`src/rtl/dcache_snoop_responder_pkg.sv`:
```
// Shared types for the dcache snoop responder.
//  snoop_state_t : responder FSM state encoding (legacy-style localparam constants)
//  dcachef_t     : dcache byte-address breakdown for the default 8-set geometry
//  blk_word_addr : builds a forwarded word address from a block address and word select
package dcache_snoop_responder_pkg;

  typedef logic [2:0] snoop_state_t;

  localparam snoop_state_t IDLE  = 3'd0;
  localparam snoop_state_t LOOK  = 3'd1;
  localparam snoop_state_t RESP  = 3'd2;
  localparam snoop_state_t SEND0 = 3'd3;
  localparam snoop_state_t SEND1 = 3'd4;
  localparam snoop_state_t DRAIN = 3'd5;

  // Default geometry: 8 sets, 2-word blocks, 4-byte words.
  localparam int DCACHE_IDX_W = 3;
  localparam int DCACHE_TAG_W = 29 - DCACHE_IDX_W;

  typedef struct packed {
    logic [DCACHE_TAG_W-1:0] tag;
    logic [DCACHE_IDX_W-1:0] idx;
    logic                    blkoff;
    logic [1:0]              bytoff;
  } dcachef_t;

  // blk_addr is the byte address with its low three bits dropped.
  function automatic logic [31:0] blk_word_addr(input logic [28:0] blk_addr, input logic blk);
    return {blk_addr, blk, 2'b00};
  endfunction

endpackage

```
`src/rtl/dcache_snoop_responder_tag_match.sv`:
```
// Combinational tag compare across all ways of one set.
//  tag        in   TAG_W        tag to look up
//  way_tag    in   WAYS*TAG_W   stored tags of the indexed set
//  way_valid  in   WAYS         valid bits of the indexed set
//  hit        out  1            some valid way holds the tag
//  way        out  WAY_W        matching way; lowest index wins if several match
module snoop_tag_match #(
  parameter int WAYS  = 2,
  parameter int TAG_W = 26,
  parameter int WAY_W = 1
) (
  input  logic [TAG_W-1:0]      tag,
  input  logic [WAYS*TAG_W-1:0] way_tag,
  input  logic [WAYS-1:0]       way_valid,
  output logic                  hit,
  output logic [WAY_W-1:0]      way
);

  always_comb begin
    hit = 1'b0;
    way = '0;
    // Scan downwards so the lowest matching way is the last one written.
    for (int w = WAYS - 1; w >= 0; w--) begin
      if (way_valid[w] && (way_tag[w*TAG_W +: TAG_W] == tag)) begin
        hit = 1'b1;
        way = WAY_W'(w);
      end
    end
  end

endmodule

```
`src/rtl/dcache_snoop_responder.sv`:
```
// Cache-side snoop responder, one per L1 dcache.
// Looks up snooped addresses, updates MSI state bits and forwards a Modified block
// (two words) to the coherence controller, paced by dwait.
//  CLK, nRST                  clock, async active-low reset
//  ccwait, ccinv, ccsnoopaddr snoop request from the coherence controller
//  dwait                      low for one cycle when the forwarded word is consumed
//  snp_idx                    set index driven to the tag/data arrays
//  way_tag/valid/dirty/data   contents of the indexed set
//  snp_active                 responder owns cctrans/daddr/dstore this cycle
//  snp_cctrans                line held Modified, this cache supplies the data
//  snp_daddr, snp_dstore      forwarded word address/data
//  upd_en/way/valid/dirty     one-cycle write strobe into the state arrays
//  link_addr, link_valid      LL link register
//  link_clear                 pulse when a snoop invalidates the linked block
module dcache_snoop_responder
  import dcache_snoop_responder_pkg::*;
#(
  parameter  int SETS  = 8,
  parameter  int WAYS  = 2,
  localparam int IDX_W = $clog2(SETS),
  localparam int TAG_W = 29 - IDX_W,
  localparam int WAY_W = (WAYS > 1) ? $clog2(WAYS) : 1
) (
  input  logic                  CLK,
  input  logic                  nRST,
  input  logic                  ccwait,
  input  logic                  ccinv,
  input  logic [31:0]           ccsnoopaddr,
  input  logic                  dwait,
  output logic [IDX_W-1:0]      snp_idx,
  input  logic [WAYS*TAG_W-1:0] way_tag,
  input  logic [WAYS-1:0]       way_valid,
  input  logic [WAYS-1:0]       way_dirty,
  input  logic [WAYS*64-1:0]    way_data,
  output logic                  snp_active,
  output logic                  snp_cctrans,
  output logic [31:0]           snp_daddr,
  output logic [31:0]           snp_dstore,
  output logic                  upd_en,
  output logic [WAY_W-1:0]      upd_way,
  output logic                  upd_valid,
  output logic                  upd_dirty,
  input  logic [31:0]           link_addr,
  input  logic                  link_valid,
  output logic                  link_clear
);

  snoop_state_t     state_q, state_d;
  logic             hit_q, hit_d;
  logic [WAY_W-1:0] way_q, way_d;
  logic             mod_q, mod_d;
  logic [63:0]      data_q, data_d;
  logic             gap_q;

  logic [TAG_W-1:0] snp_tag;
  logic             lk_hit;
  logic [WAY_W-1:0] lk_way;
  logic             lk_dirty;
  logic [63:0]      lk_data;
  logic             link_match;

  // Byte/word offset bits never take part in the lookup.
  logic unused_bits;
  assign unused_bits = ^{link_addr[2:0], ccsnoopaddr[2:0]};

  assign snp_tag    = ccsnoopaddr[31:IDX_W+3];
  assign lk_dirty   = way_dirty[lk_way];
  assign lk_data    = way_data[int'(lk_way)*64 +: 64];
  assign link_match = link_valid && (link_addr[31:3] == ccsnoopaddr[31:3]);

  snoop_tag_match #(
    .WAYS  (WAYS),
    .TAG_W (TAG_W),
    .WAY_W (WAY_W)
  ) u_tag_match (
    .tag       (snp_tag),
    .way_tag   (way_tag),
    .way_valid (way_valid),
    .hit       (lk_hit),
    .way       (lk_way)
  );

  always_ff @(posedge CLK, negedge nRST) begin
    if (!nRST) begin
      state_q <= IDLE;
      hit_q   <= 1'b0;
      way_q   <= '0;
      mod_q   <= 1'b0;
      data_q  <= '0;
      gap_q   <= 1'b0;
    end else begin
      state_q <= state_d;
      hit_q   <= hit_d;
      way_q   <= way_d;
      mod_q   <= mod_d;
      data_q  <= data_d;
      // First SEND1 cycle is the controller's gap cycle; its dwait is not ours.
      gap_q   <= (state_q == SEND0);
    end
  end

  always_comb begin
    state_d     = state_q;
    hit_d       = hit_q;
    way_d       = way_q;
    mod_d       = mod_q;
    data_d      = data_q;
    snp_idx     = ccsnoopaddr[IDX_W+2:3];
    snp_active  = 1'b0;
    snp_cctrans = 1'b0;
    snp_daddr   = '0;
    snp_dstore  = '0;
    upd_en      = 1'b0;
    upd_way     = '0;
    upd_valid   = 1'b0;
    upd_dirty   = 1'b0;
    link_clear  = 1'b0;

    case (state_q)
      IDLE: begin
        if (ccwait) begin
          // A snoop takes priority over a coincident bare invalidate.
          state_d = LOOK;
        end else if (ccinv && lk_hit) begin
          upd_en     = 1'b1;
          upd_way    = lk_way;
          link_clear = link_match;
        end
      end

      LOOK: begin
        snp_active = 1'b1;
        if (!ccwait) begin
          state_d = IDLE;
        end else begin
          hit_d   = lk_hit;
          way_d   = lk_way;
          mod_d   = lk_hit && lk_dirty;
          data_d  = lk_data;
          state_d = RESP;
        end
      end

      RESP: begin
        snp_active  = 1'b1;
        snp_cctrans = mod_q;
        if (!ccwait) begin
          state_d = IDLE;
        end else if (mod_q) begin
          state_d = SEND0;
        end else begin
          if (hit_q && ccinv) begin
            upd_en     = 1'b1;
            upd_way    = way_q;
            link_clear = link_match;
          end
          state_d = DRAIN;
        end
      end

      SEND0: begin
        snp_active  = 1'b1;
        snp_cctrans = 1'b1;
        snp_daddr   = blk_word_addr(ccsnoopaddr[31:3], 1'b0);
        snp_dstore  = data_q[31:0];
        if (!dwait) state_d = SEND1;
      end

      SEND1: begin
        snp_active  = 1'b1;
        snp_cctrans = 1'b1;
        snp_daddr   = blk_word_addr(ccsnoopaddr[31:3], 1'b1);
        snp_dstore  = data_q[63:32];
        if (!gap_q && !dwait) begin
          // Data handed over: M -> I when the requester writes, otherwise M -> S.
          upd_en     = 1'b1;
          upd_way    = way_q;
          upd_valid  = !ccinv;
          link_clear = ccinv && link_match;
          state_d    = DRAIN;
        end
      end

      DRAIN: begin
        snp_active = 1'b1;
        if (!ccwait) state_d = IDLE;
      end

      default: state_d = IDLE;
    endcase
  end

endmodule

```
`config.mk`:
```
export PLATFORM = ihp-sg13g2
export DESIGN_NAME = dcache_snoop_responder
export DESIGN_NICKNAME = d
export VERILOG_FILES = /design/src/rtl/dcache_snoop_responder_pkg.sv /design/src/rtl/dcache_snoop_responder_tag_match.sv /design/src/rtl/dcache_snoop_responder.sv
export SDC_FILE = /design/constraint.sdc
export NUM_CORES = 1
export LEC_CHECK = 0
export ABC_AREA = 1
export BUFFER_PORTS_ARGS = -buffer_cell sg13g2_buf_1
export CORE_ASPECT_RATIO = 1.2
export CORE_MARGIN = 24
export CORE_UTILIZATION = 53
export CTS_CLUSTER_DIAMETER = 40
export DETAILED_ROUTE_END_ITERATION = 7
export PLACE_DENSITY_LB_ADDON = 0.3
export SLEW_MARGIN = 15
export SYNTH_ARGS = -nofsm -noshare
export SYNTH_HDL_FRONTEND = slang
export SYNTH_SLANG_ARGS = --single-unit
```
`constraint.sdc`:
```
create_clock -name CLK -period 3.25 [get_ports CLK]
set_clock_uncertainty 0.15 [all_clocks]
set_input_delay 0.4875 -clock CLK [delete_from_list [all_inputs] [get_ports CLK]]
set_output_delay 0.4875 -clock CLK [all_outputs]
set_load 0.02 [all_outputs]
```
==> impl_metrics.tcl, run 1 <==
set metrics [dict create \
    status "finished with violations" \
    violations "fanout limit" \
    rsz0062_at_grt "false" \
    post-place-ws_ps 681.2 \
    wl_um 31890 \
    fin_crit_ps 2536 \
    ys.flop_type "dfrbpq_1" \
    max_slew_margin_pct 88.87 \
    register_area_um2 3478 \
    multi_input_area_um2 5494 \
    num_antenna_cells 0 \
    path_clk_slew_ps 30 \
    coreArea_um2 19740 \
    antenna_found_initial 0 \
    dr.pass1.iters 5 \
    cts_max_path_buffers 2 \
    top_usage_layer "Metal2" \
    maxCapViolations 0 \
    tightest_slew_ps 279.1 \
    irDropWorstVdd_mv 7.356 \
    drive_above_1_share_pct 2.950 \
    seqPwrFrac_pct 44.9 \
    power.density_nw_per_um2 294.8 \
    nNetsFinal 1637 \
    drcViolationCount 0 \
    hold_buffers 0 \
    place_hpwl_um 27830 \
    required_ps 2610 \
    routabilityCongestion 0.6134 \
    ant_nets 0 \
    setup_violations 0 \
    cp_slowest_cell "nand2_1" \
    cp_max_fo 8 \
    start_util_pct 55.17 \
    finalSetupTns_ps 0 \
    metal3_usage_pct 18.36 \
    syn-cell-area_um2 10890 \
    placed_cells 1364 \
    wl_per_cell_um 22.94 \
    use_metal4_pct 0.2433 \
    period_share_pct 78.03 \
    grt_usage_pct 11.50 \
    internal_power_mw 2.899 \
    cpLargestDelayFamily "buffers and inverters" \
    power.leakage_nw 418.0 \
    yosys_register_bits 71 \
    startpoint_type "flip-flop" \
    grt_pass1_wl_um 47340 \
    ios 328 \
    crit_path_end_kind "output port" \
    die_height_um 205.0 \
    grt_start_max_net_pins 17 \
    nFillCells 1105 \
    max_stage_delay_ps 220 \
    port_buffers 318 \
    crit_type "reg -> out" \
    area_growth_pct 28.25 \
    cts_setup_buffers 0 \
    yosysTopAreaCell "dfrbpq_1" \
    root_buffer "buf_8" \
    drtIter0Drc 377 \
    yosysUniqueCellTypes 28 \
    yosys.area.top_type_share_pct 31.94 \
    timing.fmax_mhz 394.3 \
    die_w_um 178.9 \
    p_total_mw 4.118 \
    synth_area_per_cell_um2 10.64 \
    final_core_util_pct 70.76 \
    overflow 0 \
    cts.sinks 71 \
    path_cells "nor2_1 -> nand2_1 -> buf_1 -> buf_1 -> buf_1 -> buf_1 -> o21ai_1 -> buf_1" \
    crit_buf_inv 5 \
    yosysWarnings 1 \
    post_dp_cell_area_um2 13170 \
    switching_share_pct 29.60 \
    row_count 40 \
    clk_latency_ps 290 \
    cp_common_cell "buf_1" \
    fin_ws_ps 714.0 \
    switchingPower_mw 1.219 \
    maxSlewViolCount 0 \
    netlist_instances 1024 \
    cts_resized 0 \
    clkPwrFrac_pct 25.4 \
    synthTopCellsByArea "dfrbpq_1, nand2_1, inv_1" \
    drv_fanout 1 \
    grtUsagemetal2_pct 28.44 \
    ys_seq_area_share_pct 31.94 \
    holdWs_ps 141.1 \
    hp-class "reg -> reg" \
    final_common_cell "buf_1" \
    die_area_um2 36670 \
    cts_tree "built" \
    mostFrequentLayoutCells "buf_1, nand2_1, inv_1, nand3_1, nor2_1" \
    cp.arrival_ps 1900 \
    tap-cell-count 0 \
    routed_via_density 5.056 \
    p_comb_share_pct 29.7 \
    vias 7028 \
    grt_pass1_vias 6973 \
    finalInstanceArea_um2 13970 \
    final_cells 1390 \
    cts_max_level 4 \
    cts_buffers 17 \
    hold_viol 0 \
]
## cell type report
class | instances | area share (%)
Clock inverter | 9 | 0.3507
Timing Repair Buffer | 392 | 20.37
Clock buffer | 17 | 5.364
Sequential cell | 71 | 24.90
Multi-Input combinational cell | 660 | 39.33
Inverter | 238 | 9.534
Tie cell | 3 | 0.1559
## cells by family (layout without fill, tap and decap cells)
family	Yosys count	count (layout)	synth area share, %
DFF	71	71	31.94
other	1	3	0.06664
buffers and inverters	292	656	17.56
xor gates and xnor gates	24	24	3.199
muxes	1	1	0.1666
and+or+nand+nor	560	560	40.42
AOI/OAI and AO/OA	75	75	6.656
## final timing paths
path	from	endpoint	slack, ps	depth (start not counted)
min	data_q[15]	data_q[15]	140	2
min reg2reg	data_q[15]	data_q[15]	140	2
min in group asynchronous	nRST	data_q[47]	380	1
max	state_q[1]	snp_dstore[20]	710	8
max reg2reg	state_q[0]	data_q[32]	1460	9
max in group asynchronous	nRST	data_q[63]	1860	4
## flip-flops by register name, summed over array words and instances (netlist names)
| signal | cells |
|---|---|
| data_q | 64 |
| state_q | 3 |
| gap_q | 1 |
| hit_q | 1 |
| mod_q | 1 |
| way_q | 1 |
## per-layer routing
layer	part of all wire (%)	up-vias	wire length [µm]
Metal5	0.19	-	62
Metal3	46	198	14820
Metal2	50	2972	15830
Metal4	3.7	6	1176
Metal1	-	3852	-
## synth_stat cells, types with 9 or more instances
cell type	count
nand2_1	291
inv_1	220
nand3_1	131
nor2_1	98
dfrbpq_1	71
o21ai_1	44
buf_1	30
a22oi_1	22
inv_2	17
nor2b_1	12
xnor2_1	12
xor2_1	12
buf_2	9
## tightest hold or removal path, cell delays in order, from the launching register on
cell and delay, ps:
dfrbpq_1 170, nand2_1 40, nand2_1 40
## power groups by stage
stage	clock (mW)	combinational [mW]	sequential [mW]
finish	1.04	1.22	1.85
global route	1.09	1.37	1.88
CTS	1.06	1.23	1.85
detailed placement	0	1.22	1.86
global placement	0	1.19	1.85
floorplan	0	0.781	1.82
Power figures use the tool's default switching activity.
==> inputs of run 2 (changes only) <==
- CORE_UTILIZATION: 53 -> 50
- clock period: 3.25 -> 2.55 ns (I/O delays scaled with it)
==> run 2 against run 1 <==
The flow still finishes with violations (fanout limit); first-iteration DRC count is 25% higher; cell area increased by 0.31%; sequential cell count unchanged; global-route usage decreased by 0.49 points; critical path depth increased by 1; clock power grew 27%; combinational power grew 28%; utilization down 5.1 points; register-to-register slack got worse by 620 ps; sequential power grew 28%; critical endpoint is now snp_daddr[31].
==> impl_metrics.tcl, run 2 (synthesized netlist as in run 1, its figures left out) <==
set metrics [dict create \
    status "finished with violations" \
    violations "fanout limit" \
    drv_fanout 1 \
    finalInstanceArea_um2 14010 \
    grt_pass1_wl_um 47630 \
    hp-class "in -> reg" \
    cts_tree "built" \
    die_height_um 209.7 \
    grt_usage_pct 11.02 \
    cp_common_cell "nor2_1" \
    wl_per_cell_um 22.86 \
    reg.largest.list "data_q (64), state_q (3)" \
    drive_above_1_share_pct 2.937 \
    max_slew_margin_pct 85.96 \
    cp_slowest_cell "nor2_1" \
    routed-wl-metal3_um 15060 \
    ant_nets 0 \
    hold_viol 0 \
    coreArea_um2 21340 \
    maxCapViolations 0 \
    required_ps 2020 \
    cts_max_level 4 \
    setup_violations 0 \
    start_util_pct 51.05 \
    routed_via_density 5.091 \
    row_count 42 \
    crit_type "reg -> out" \
    mostFrequentLayoutCells "buf_1, nand2_1, inv_1, nand3_1, nor2_1" \
    dr.pass1.iters 5 \
    highest_layer "Metal5" \
    finalSetupTns_ps 0 \
    clk_latency_ps 290 \
    root_buffer "buf_8" \
    area_growth_pct 28.65 \
    top_register "data_q" \
    antenna_found_initial 0 \
    port_buffers 318 \
    wl_metal4_um 1365 \
    tap-cell-count 0 \
    fin_crit_ps 2273 \
    irDropWorstVdd_mv 11.86 \
    hold_buffers 0 \
    cts_buffers 17 \
    power.leakage_nw 508.5 \
    cts_setup_buffers 0 \
    wl_um 31920 \
    tightest_slew_ps 352.0 \
    grt_start_max_net_pins 17 \
    period_share_pct 89.15 \
    holdWs_ps 127.0 \
    cts_resized 0 \
    cts_max_path_buffers 2 \
    path_cells "inv_1 -> nor2_1 -> inv_1 -> nor2_1 -> nor2_1 -> buf_1 -> buf_1 -> nor2_1 -> buf_1" \
    power.density_nw_per_um2 373.7 \
    largest_reg_flops 64 \
    grt_pass1_vias 7012 \
    crit_path_end_kind "output port" \
    max_stage_delay_ps 280 \
    drtIter0Drc 471 \
    num_antenna_cells 0 \
    path_clk_slew_ps 30 \
    startpoint_type "flip-flop" \
    nNetsFinal 1643 \
    routabilityCongestion 0.6458 \
    crit_buf_inv 5 \
    cpLargestDelayFamily "simple AND/OR/NAND/NOR gates" \
    cp_max_fo 8 \
    die_w_um 182.7 \
    fin_ws_ps 276.7 \
    final_common_cell "buf_1" \
    wl_metal2_um 15470 \
    cp.arrival_ps 1740 \
    cts.sinks 71 \
    drcViolationCount 0 \
    rsz0062_at_grt "false" \
    timing.fmax_mhz 439.9 \
    overflow 0 \
    die_area_um2 38320 \
    ios 328 \
    post_dp_cell_area_um2 13210 \
    post-place-ws_ps 242.3 \
    vias 7107 \
    maxSlewViolCount 0 \
    place_hpwl_um 27900 \
]
[run 2: cell types whose count changed in the layout (fill, tap and decap cells not counted)]
cell / delta
buf_1: +6
[run 2: cell type report]
cell class / instances / area, µm²
Sequential cell: 71 / 3478
Fill cell: 1248 / 7325
Multi-Input combinational cell: 660 / 5494
Tie cell: 3 / 21.77
Clock buffer: 17 / 749.3
Clock inverter: 9 / 48.99
Timing Repair Buffer: 398 / 2889
Inverter: 238 / 1332
[run 2: tightest hold or removal path, delay by kind of cell]
kind / cells / cell delay, ps
AND/OR/NAND/NOR: 1 / 30
buffers and inverters: 1 / 50
AO/OA/AOI/OAI: 1 / 60
[run 2: power by group]
| group | total, mW | switching [mW] | internal (mW) |
|---|---|---|---|
| clock network | 1.32 | 0.372 | 0.947 |
| registers | 2.36 | 0.155 | 2.20 |
| logic | 1.56 | 1.01 | 0.551 |
| total | 5.24 | 1.53 | 3.70 |
[run 2: worst paths after layout]
| check | from | end | slack (ps) | cells past startpoint |
|---|---|---|---|---|
| min reg2reg | data_q[61] | data_q[61] | 140 | 2 |
| max reg2reg | state_q[0] | data_q[7] | 840 | 9 |
| min in group asynchronous | nRST | data_q[6] | 290 | 1 |
| max in group asynchronous | nRST | data_q[54] | 1240 | 4 |
| max | state_q[1] | snp_daddr[31] | 280 | 9 |
| min | way_dirty[1] | mod_q | 130 | 3 |
[run 2: layer usage]
| layer | track usage, % | up-vias |
|---|---|---|
| Metal1 | - | 3856 |
| Metal2 | 26.88 | 3033 |
| Metal3 | 17.95 | 214 |
| Metal4 | 0.1847 | 4 |
| Metal5 | 0 | - |
[run 2: metrics by stage]
step / util (%) / instances / total power [mW]
2_1_floorplan: - / 1026 / 3.321
3_3_place_gp: 61.93 / 1370 / 3.881
3_5_place_dp: 61.93 / 1370 / 3.925
4_1_cts: 65.67 / 1396 / 5.271
5_1_grt: 65.67 / 1396 / 5.535
6_report: 65.67 / 1396 / 5.236
==> inputs of run 3 (changes only) <==
- PLACE_DENSITY: not set -> 0.84
- PLACE_DENSITY_LB_ADDON: 0.3 -> not set
- RECOVER_POWER: not set -> 100
==> run 3 against run 2 <==
The run still ends with fanout limit unresolved; cell area is essentially flat; register-to-register slack gained 90 ps; first-iteration DRC count shrank 2.8%; maximum frequency shrank 0.75%; die area is the same; count of clock-buffer cells in the layout is the same; sequential cell count is the same; critical endpoint is now upd_way.
==> impl_metrics.tcl, run 3 (synthesized netlist as in run 1, its figures left out) <==
set metrics [dict create \
    crit_buf_inv 4 \
    maxSlewViolCount 0 \
    rsz0062_at_grt "false" \
    nNetsFinal 1643 \
    maxCapViolations 0 \
    cts_tree "built" \
    hold_buffers 0 \
    max_stage_delay_ps 220 \
    crit_path_end_kind "output port" \
    cts_max_path_buffers 2 \
    status "finished with violations" \
    cp_max_fo 8 \
    antenna_found_initial 0 \
    place_hpwl_um 28790 \
    nFillCells 1240 \
    port_buffers 318 \
    cts_buffers 17 \
    grt_pass1_wl_um 48770 \
    final_common_cell "buf_1" \
    post-place-ws_ps 268.2 \
    switching_share_pct 29.46 \
    required_ps 2020 \
    routed_via_density 5.084 \
    switchingPower_mw 1.544 \
    timing.fmax_mhz 436.6 \
    crit_type "in -> out" \
    area_growth_pct 28.64 \
    drtIter0Drc 458 \
    overflow 0 \
    grt_pass1_vias 6977 \
    cts.sinks 71 \
    cp.arrival_ps 1760 \
    num_antenna_cells 0 \
    cp_common_cell "nand2_1" \
    drcViolationCount 0 \
    path_cells "buf_1 -> inv_1 -> nor2_1 -> nor2_1 -> nand2_1 -> nor2_1 -> nand2_1 -> nor2b_1 -> nand2_1 -> nand2_2 -> inv_1 -> nand2_1 -> o21ai_1 -> buf_1" \
    fin_ws_ps 259.4 \
    coreArea_um2 21340 \
    power.leakage_nw 509.7 \
    die_w_um 182.7 \
    grt_start_max_net_pins 17 \
    drive_above_1_share_pct 2.937 \
    startpoint_type "primary input" \
    period_share_pct 89.83 \
    final_core_util_pct 65.66 \
    cpLargestDelayFamily "simple AND/OR/NAND/NOR gates" \
    hold_viol 0 \
    reg.largest.list "data_q (64), state_q (3)" \
    ios 328 \
    path_clk_slew_ps 30 \
    finalSetupTns_ps 0 \
    ant_nets 0 \
    top_register "data_q" \
    start_util_pct 51.05 \
    max_slew_margin_pct 87.45 \
    die_height_um 209.7 \
    tap-cell-count 0 \
    internal_power_mw 3.698 \
    mostFrequentLayoutCells "buf_1, nand2_1, inv_1, nand3_1, nor2_1" \
    grt_usage_pct 11.23 \
    fin_crit_ps 2291 \
    irDropWorstVdd_mv 5.741 \
    routabilityCongestion 0.6496 \
    clkPwrFrac_pct 25.2 \
    die_area_um2 38320 \
    vias 7097 \
    cts_max_level 4 \
    drv_fanout 1 \
    clk_latency_ps 290 \
    cp_slowest_cell "nand2_1" \
    register_area_um2 3478 \
    hp-class "in -> reg" \
    setup_violations 0 \
    tightest_slew_ps 314.6 \
    violations "fanout limit" \
    cts_resized 0 \
    power.density_nw_per_um2 374.2 \
    multi_input_area_um2 5490 \
    wl_per_cell_um 23.47 \
    row_count 42 \
    seqPwrFrac_pct 45.1 \
    wl_um 32760 \
    largest_reg_flops 64 \
    root_buffer "buf_8" \
    cts_setup_buffers 0 \
    dr.pass1.iters 4 \
    p_comb_share_pct 29.7 \
]
## run 3: cell types whose count changed in the layout (fill, tap and decap cells not counted)
cell,previous run,this run
buf_1,398,396
buf_2,0,2
inv_1,229,230
inv_2,17,16
nand2_1,291,292
nand2_2,4,3
## run 3: power by group through the flow
stage	Combinational, mW	Clock [mW]	Sequential (mW)
after floorplan	0.996	0	2.33
after global placement	1.52	0	2.36
after detailed placement	1.56	0	2.37
after CTS	1.58	1.34	2.37
after global routing	1.74	1.38	2.40
final	1.56	1.32	2.36
## run 3: per-layer routing
layer   global-route usage (%)  vias up  routed length, µm
Metal1                       -     3861                  -
Metal2                   27.73     3028              16320
Metal3                   18.04      204              15220
Metal4                  0.1500        4               1212
Metal5                       0        -                  9
## run 3: metrics by stage
stage | power [mW] | cell area [µm²] | cells | hold WS [ps]
detailed placement | 3.935 | 13220 | 1370 | 133.5
floorplan | 3.321 | 10910 | 1026 | 121.4
finish | 5.243 | 14010 | 1396 | 116.4
global route | 5.528 | 14010 | 1396 | 123.4
CTS | 5.287 | 14020 | 1396 | 104.5
global placement | 3.877 | 13220 | 1370 | 131.2
## run 3: tightest hold or removal path, delay by kind of cell
family	cells	cell delay [ps]
AND/OR/NAND/NOR	1	40
AO/OA/AOI/OAI	1	50
buffers and inverters	1	50
## run 3: area by class of cell
class | count | area share [%]
clock buffer | 17 | 5.348
clock inverter | 9 | 0.3497
inverter | 238 | 9.492
multi-input combinational | 660 | 39.19
sequential | 71 | 24.83
tie | 3 | 0.1554
timing repair buffer | 398 | 20.64
## run 3: path summary, 6_finish.rpt
kind | cells after the start | slack, ps | end | from
hold reg to reg | 2 | 140 | data_q[39] | data_q[39]
hold / removal | 3 | 120 | mod_q | way_dirty[1]
setup reg to reg | 9 | 930 | data_q[50] | state_q[0]
setup / recovery | 14 | 260 | upd_way | ccsnoopaddr[21]
min in group asynchronous | 1 | 210 | data_q[48] | nRST
max in group asynchronous | 4 | 1320 | state_q[2] | nRST
